[src/rtl/sig_shift_out.sv]
// Parallel-in serial-out readout register, LSB first, with a qualifying valid.
module sig_shift_out #(
  parameter int WIDTH = 4
) (
  input  logic             i_clk,
  input  logic             i_rst_n,
  input  logic             i_load,
  input  logic             i_shift,
  input  logic             i_clear,
  input  logic [WIDTH-1:0] i_data,
  output logic             o_bit,
  output logic             o_valid
);

  logic [WIDTH-1:0] r_sh;
  logic             r_valid;

  // Clear wins over load, load wins over shift; zeros fill from the top.
  always_ff @(posedge i_clk or negedge i_rst_n) begin
    if (!i_rst_n) begin
      r_sh    <= '0;
      r_valid <= 1'b0;
    end else if (i_clear) begin
      r_sh    <= '0;
      r_valid <= 1'b0;
    end else if (i_load) begin
      r_sh    <= i_data;
      r_valid <= 1'b1;
    end else if (i_shift) begin
      r_sh    <= r_sh >> 1;
    end
  end

  assign o_bit   = r_sh[0];
  assign o_valid = r_valid;

endmodule

[config.mk]
export PLATFORM = asap7
export DESIGN_NAME = sig_shift_out
export DESIGN_NICKNAME = d
export VERILOG_FILES = /design/src/rtl/sig_shift_out.sv
export SDC_FILE = /design/constraint.sdc
export NUM_CORES = 1
export LEC_CHECK = 0
export BUFFER_PORTS_ARGS = -buffer_cell BUFx2_ASAP7_75t_R
export CORE_AREA = 3 3 7.1 7.3
export CORNER = TC
export CTS_CLUSTER_SIZE = 12
export DETAILED_ROUTE_END_ITERATION = 10
export DIE_AREA = 0 0 10.1 10.3
export HOLD_SLACK_MARGIN = 15.0
export SYNTH_ARGS = -nofsm -noshare
export SYNTH_HDL_FRONTEND = slang
export SYNTH_SLANG_ARGS = --single-unit
[constraint.sdc]
# times in ps, capacitances in fF
create_clock -name i_clk -period 180 [get_ports i_clk]
set_clock_uncertainty 15 [all_clocks]
set_input_delay 9 -clock i_clk [delete_from_list [all_inputs] [get_ports i_clk]]
set_output_delay 9 -clock i_clk [all_outputs]
set_load 0.5 [all_outputs]
Word level (Yosys, flattened, before mapping). Cells that the tools add are included.

Flip-flop bits (word level): 5. Bits of input ports: 9. Logic and storage cells: 9. Output and inout port bits: 2.

Muxes and demuxes: 5. Reduce and logical (&&, ||, !) cells: 2.

Operator list (number): 4-bit two-way mux (3); 3-bit nonzero test (1); 1-bit two-way mux (2); 2-bit nonzero test (1).

Longest topological paths before layout. Gate-level depths: netlist of the first run.

Depth after elaboration: 3. Mapped depth: 4. Mapped depth without buffers: 3.

Worst setup path after synthesis of the first run. OpenSTA, ideal clock, no wires.

Path type: reg-to-reg. Start point: register r_sh[1]. End point: register r_sh[0]. Path buffers: 0. Clock period less this slack: 153.4 ps. Setup slack: 26.6 ps. Cell stages (with the launch flop): 4. Arrival: 119.6 ps. Data required time: 146.3 ps. Cell sequence: DFFASRHQNx1 NAND2x1 OA211x2 AO21x2.

Word-level cells in the longest chain between the ends: 3.

Ends and longest elaborated chain: start: declaration (RTL line 15) `logic [WIDTH-1:0] r_sh;`; start signal: assignment (RTL line 27) `r_sh <= i_data;`; start signal: assignment (RTL line 30) `r_sh <= r_sh >> 1;`; 4-bit two-way mux (RTL line 29) `end else if (i_shift) begin`; 4-bit two-way mux (RTL line 26) `end else if (i_load) begin`; 4-bit two-way mux (RTL line 23) `end else if (i_clear) begin`.

Every way passes these cells. The select of a mux whose other input is x is not followed. A chain may end at the register's enable or synchronous reset.

==> results of run 1 <==
[cell usage in the layout (no fill, tap or decap), drive strengths merged]
master and count:
BUF 36, DFFASRHQN 5, OA211 2, AOI21 1
OR3 1, AO22 1, NOR2 2, INV 4
AND2 1, AO21 3, OA21 1, NAND2 3
TIEHI 5
[layout make-up]
| type | instances | area, sq um | share of cell area, % |
|---|---|---|---|
| inverter | 4 | 0.175 | 2.41 |
| timing repair buffer | 32 | 2.33 | 32.1 |
| sequential | 5 | 1.90 | 26.1 |
| tie | 5 | 0.219 | 3.01 |
| clock buffer | 4 | 0.292 | 4.02 |
| tap | 30 | 0.875 | 12.0 |
| multi-input combinational | 15 | 1.47 | 20.3 |
[cell usage after synthesis]
master | instances | area [sq um]
INVx1 | 4 | 0.175
AO22x1 | 1 | 0.131
TIEHIx1 | 1 | 0.0437
AO21x2 | 1 | 0.102
OR3x1 | 1 | 0.0875
BUFx6f | 1 | 0.146
NOR2x1 | 2 | 0.175
OA21x2 | 1 | 0.102
AND2x2 | 1 | 0.0875
DFFASRHQNx1 | 5 | 1.90
AO21x1 | 2 | 0.175
NAND2x1 | 3 | 0.262
AOI21x1 | 1 | 0.117
OA211x2 | 2 | 0.233
[final timing paths]
check / start / end / cells after the start
max: r_sh[3] / r_sh[3] / 4
min: i_clear / o_valid / 5
max reg2reg: r_sh[3] / r_sh[3] / 4
min reg2reg: o_valid / o_valid / 2
max in group asynchronous: i_rst_n / r_sh[3] / 6
min in group asynchronous: i_rst_n / r_sh[0] / 6
[cells by family after synthesis]
family | Yosys count | synth area share (%)
compound gates | 8 | 23.0
simple gates | 7 | 16.4
flops | 5 | 50.8
buf+inv | 5 | 8.59
other cells | 1 | 1.17
[power groups by stage]
| stage | Sequential, uW | Combinational (uW) | Clock, uW |
|---|---|---|---|
| finish | 25.9 | 21.3 | 36.4 |
| detailed placement | 26.3 | 13.3 | 0 |
| floorplan | 26.2 | 8.05 | 0 |
| global placement | 26.3 | 13.3 | 0 |
| global route | 26.0 | 22.5 | 38.7 |
| CTS | 25.9 | 21.4 | 36.9 |
[registers in the layout (all words and copies together), names as in the netlist]
signal / cells
r_sh: 4
o_valid: 1
[worst max-delay path: stages (launching register included)]
cell and delay [ps]:
DFFASRHQNx1 63, OR3x1 35, AOI21x1 13, BUFx2 18, BUFx2 16
[repair_timing]
action | 4_1_cts | 5_1_grt
setup endpoints to repair | 0 | 0
setup buffers | 0 | 0
hold buffers | 22 | 0
hold endpoints to repair | 10 | 0
[metrics by stage]
stage	worst slack (ps)	hold slack [ps]
floorplan	26.6	-27.2
global placement	25.2	-9.07
detailed placement	24.2	-8.89
CTS	5.16	17.6
global route	1.95	17.7
finish	4.88	17.5
[routing by layer]
metal  global-route usage (%)  vias up  part of all wire (%)
M7                          0        -                     0
M5                      0.494        0                   5.7
M2                       2.25      192                    37
M6                          0        0                     0
M1                          -      156                     -
M3                       2.07       16                    37
M4                       2.16        4                    20
==> metrics.md, run 1 <==
| Metric | Value |
|---|---|
| WS Path Type | reg2reg |
| WL per Instance | 1.12 microns |
| Initial core utilization | 22.8% |
| Worst VDD drop | 0.00271 V |
| Via count | 368 |
| DR pass1 iterations | 2 |
| # resized after CTS | 0 |
| Combinational group share of total power | roughly 26% |
| Share of layout cells above drive strength 1 | about 63% |
| Critical Path Sink Type | flop |
| N_diodes | 0 |
| DRC | 0 |
| Core region area | about 16 sq um |
| Fin. max-slew vios | 0 |
| CP Launch Type | flop |
| Largest net degree at the start of global routing | 8 |
| Switching power share of the total | 28.2% |
| Fmax achieved | between 5000 and 6000 MHz |
| Placed Instance Area | 5.37 sq um |
| Run status | complete, no violations |
| Post-route ant nets | 0 |
| Req. time, crit path | approximately 190 ps |
| Avg Inst Size Synth | around 0.14 sq um |
| Power per Cell Area | 11,500 nW/um^2 |
| H-tree levels | 1 |
| Max-cap violations | 0 |
| GRT Residual Overflow | 0 |
| Switching Power | 23.6 uW |
| # fillers | 92 |
| LEAKAGE | 0.00482 uW |
| Final Util | 44.3% |
| Internal cell power | around 60 uW |
| Clock network power share | between 40 and 50% |
| Crit path arrival time | 180 ps |
| Die area | about 100 sq um |
| Std cell rows | 15 |
| Non-Filler Instances | 95 |
| Final setup viols | 0 |
| Ports | 11 |
| P&R area growth vs syn | 94.6% |
| Drt via density | 3.87 |
| M2 Wirelength | 39 microns |
| Global placer's final weighted congestion | 0.452 |
| Least-Margin Pin Slew | around 33 ps |
| Time the worst path needs with I/O delays and setup | 175 ps |
| Number of DRC markers in iteration 0 | 1 |
| Fin crit share | a little over nine tenths |
| Clk root buf | BUFx2 |
| M4 wire len | 21 microns |
| Routed wire length | 106 microns |
| Max FO, Critical Path | 2 |
| # clock sinks | 5 |
| Synth Register Bits | 5 |
| Mapped cell area | 3.73 sq um |
| Port-buffer cells | 10 |
| Register area share after synthesis | 50.8% |
| Clock transition at path regs | 13 ps |
| Synth Warn # | 1 |
| CTS Buffer Depth | 2 |
| M3 wire len | 39 microns |
| Total GRT Usage | ~1.4% |
| Power Total | between 80 and 90 uW |
| Flop2flop setup slack | 5 ps |
| Worst Hold Class | in2reg |
| Nets | 75 |
| Detail Placement HPWL | 80.3 microns |
| Total CTS buffers | 3 |
| Mapped Cells | 26 |
| Height of the chip | a little over 10 microns |
| First-pass GRT wire length | 173 microns |
| RSZ-0062 raised after global routing | no |
| Worst slew margin | 89.8% |
| Final instance area | 7.26 sq um |
| Hold Violations, Final | 0 |
| Sequential Power Share | 31.0% |
| CTS tree | done |
| Vias in the first global route | roughly 410 |
| Placed instance count | between 60 and 70 |
| Unique masters post-synth | 14 |
| Setup TNS | 0 ps |
| Die X | just over 10 microns |
| Clk Latency, worst-skew pair | around 36 ps |
Note: power is estimated with default switching activity, not from simulation.
==> run 2, diff against run 1 <==
--- a/config.mk
+++ b/config.mk
@@ -12,6 +12,8 @@
 export DETAILED_ROUTE_END_ITERATION = 10
 export DIE_AREA = 0 0 10.1 10.3
 export HOLD_SLACK_MARGIN = 15.0
+export REMOVE_ABC_BUFFERS = 1
+export SLEW_MARGIN = 20
 export SYNTH_ARGS = -nofsm -noshare
 export SYNTH_HDL_FRONTEND = slang
 export SYNTH_SLANG_ARGS = --single-unit
==> run 2 against run 1 <==
  * First-iteration DRC count grew to 7.0 times the previous value
  * Register-to-register slack hardly changed
  * Die area is the same
  * Sequential power hardly changed
  * Maximum frequency increased by 0.81%
  * Power decreased by 0.68%
  * Flip-flop and latch count did not move
  * Largest power group unchanged
  * Non-clock buffer count stayed put
==> metrics.md, run 2 (synthesis results as in run 1) <==
| Metric | Value |
|---|---|
| Run status | complete, no violations |
| Fmax achieved | 5760 MHz (+0.81%) |
| Routed wire length | 103 microns (-2.8%) |
| WP buf/inv | 1 (-1) |
| Final instance area | 7.26 sq um (unchanged) |
| Placed Instance Area | 5.37 sq um (unchanged) |
| RSZ-0062 raised after global routing | no |
| # resized after CTS | 0 (unchanged) |
| Largest register FFs | 4 (unchanged) |
| Max FO, Critical Path | 2 (unchanged) |
| Clk root buf | BUFx2 |
| Clk Latency, worst-skew pair | 35 ps (about the same) |
| Most common cell after layout, fill and taps aside | BUFx2 |
| Worst VDD drop | 0.00187 V (-31%) |
| Max-cap violations | 0 (unchanged) |
| Power per Cell Area | 11,400 nW/um^2 (-0.68%) |
| First-pass GRT wire length | 169 microns (-2.3%) |
| CTS tree | done |
| M2 Wirelength | 39 microns (unchanged) |
| Critical Path Sink Type | flop |
| Req. time, crit path | 196 ps (+11 ps) |
| DR pass1 iterations | 2 (unchanged) |
| Clock transition at path regs | 12 ps (about the same) |
| M4 wire len | 16 microns (-24%) |
| Fin. max-slew vios | 0 (unchanged) |
| CTS Buffer Depth | 2 (unchanged) |
| Initial core utilization | 22.8% (unchanged) |
| Share of layout cells above drive strength 1 | 63.1% (unchanged) |
| Std cell rows | 15 (unchanged) |
| Worst slew margin | 89.7% (-0.15 points) |
| Total GRT Usage | 1.36% (-0.013 points) |
| Most frequent cells in the layout | 36 x BUFx2, 5 x DFFASRHQNx1, 5 x TIEHIx1 |
| Global placer's final weighted congestion | 0.445 (-1.5%) |
| Least-Margin Pin Slew | 33.1 ps (+0.480 ps) |
| N_diodes | 0 (unchanged) |
| Crit path max-delay family | flip-flops |
| WL per Instance | 1.08 microns (-2.8%) |
| CP Launch Type | flop |
| Setup ws final | 6.29 ps (+1.41 ps) |
| Vias in the first global route | 395 (-4.4%) |
| Worst Hold Class | in2reg |
| Ports | 11 (unchanged) |
| Worst hold margin | 18.6 ps (+1.01 ps) |
| Time the worst path needs with I/O delays and setup | 174 ps (-1.41 ps) |
| Final Util | 44.3% (unchanged) |
| Hold Violations, Final | 0 (unchanged) |
| Post-Place Worst Slack | 24.1 ps (-0.102 ps) |
| Die X | 10.1 microns (unchanged) |
| Via count | 355 (-3.5%) |
| Total CTS buffers | 3 (unchanged) |
| Core region area | 16.4 sq um (unchanged) |
| Post-route ant nets | 0 (unchanged) |
| WS Path Type | reg2reg |
| # clock sinks | 5 (unchanged) |
| Height of the chip | 10.3 microns (unchanged) |
| Number of DRC markers in iteration 0 | 7 (+6) |
| P&R area growth vs syn | 94.6% (unchanged) |
| # fillers | 93 (+1.1%) |
| GRT Residual Overflow | 0 (unchanged) |
| Nets | 75 (unchanged) |
| DRC | 0 (unchanged) |
| Slowest stage cell, crit path | DFFASRHQNx1 |
| Detail Placement HPWL | 81.2 microns (+1.1%) |
| Port-buffer cells | 10 (unchanged) |
| Most flop-heavy register | r_sh |
| Fin crit share | 96.5% (-0.78 points) |
| Die area | 104 sq um (unchanged) |
| Setup TNS | 0 ps (unchanged) |
| H-tree levels | 1 (unchanged) |
| M3 wire len | 41 microns (+5.1%) |
| LEAKAGE | 0.00482 uW (unchanged) |
| Crit path arrival time | 190 ps (+10 ps) |
| CP cell instances | NAND2x1 > OA211x2 > AO21x2 > BUFx2 |
| Drt via density | 3.74 (-3.5%) |
| Largest net degree at the start of global routing | 8 (unchanged) |
| Critical Path Max Stage Delay | 63 ps (about the same) |
| Final setup viols | 0 (unchanged) |
-- run 2: cell counts in the layout (fill, tap and decap cells not counted) --
No cell type changed its count.
-- run 2: final timing paths --
check	slack (ps)	to	from	cells past startpoint
hold / removal	19	o_valid	i_clear	5
min in group asynchronous	29	r_sh[2]	i_rst_n	6
setup / recovery	6	r_sh[0]	r_sh[1]	4
hold reg to reg	58	o_valid	o_valid	2
max in group asynchronous	104	r_sh[1]	i_rst_n	6
setup reg to reg	6	r_sh[0]	r_sh[1]	4
-- run 2: area by class of cell --
cell class | instances | area (sq um) | area share, %
tap | 30 | 0.875 | 12.0
sequential | 5 | 1.90 | 26.1
multi-input combinational | 15 | 1.47 | 20.3
clock buffer | 4 | 0.292 | 4.02
tie | 5 | 0.219 | 3.01
inverter | 4 | 0.175 | 2.41
timing repair buffer | 32 | 2.33 | 32.1
-- run 2: worst min-delay path: cells and delay by family --
| family | cells | cell delay, ps |
|---|---|---|
| buffers and inverters | 4 | 57 |
| AOI/OAI and AO/OA | 1 | 16 |
-- run 2: power breakdown --
| part | total [uW] | switching (uW) | internal (uW) |
|---|---|---|---|
| combinational | 21.2 | 8.38 | 12.9 |
| clock | 35.9 | 13.7 | 22.2 |
| sequential | 25.8 | 0.915 | 24.9 |
-- run 2: per-layer routing --
| layer | track usage, % | vias up | part of all wire (%) |
|---|---|---|---|
| M1 | - | 156 | - |
| M2 | 2.48 | 179 | 38 |
| M3 | 2.07 | 14 | 40 |
| M4 | 1.65 | 6 | 16 |
| M5 | 0.646 | 0 | 4.9 |
| M6 | 0 | 0 | 0 |
| M7 | 0 | - | 0 |
-- run 2: metrics by stage --
| stage | power (uW) | std cells |
|---|---|---|
| final | 83.0 | 95 |
| after global routing | 87.4 | 95 |
| after CTS | 84.0 | 95 |
| after detailed placement | 39.6 | 69 |
| after global placement | 39.5 | 69 |
| after floorplan | 32.8 | 29 |
-- run 2: timing repair --
action / CTS / global route
setup buffers: 0 / 0
hold endpoints to repair: 10 / 0
hold buffers: 22 / 0
setup endpoints to repair: 0 / 0
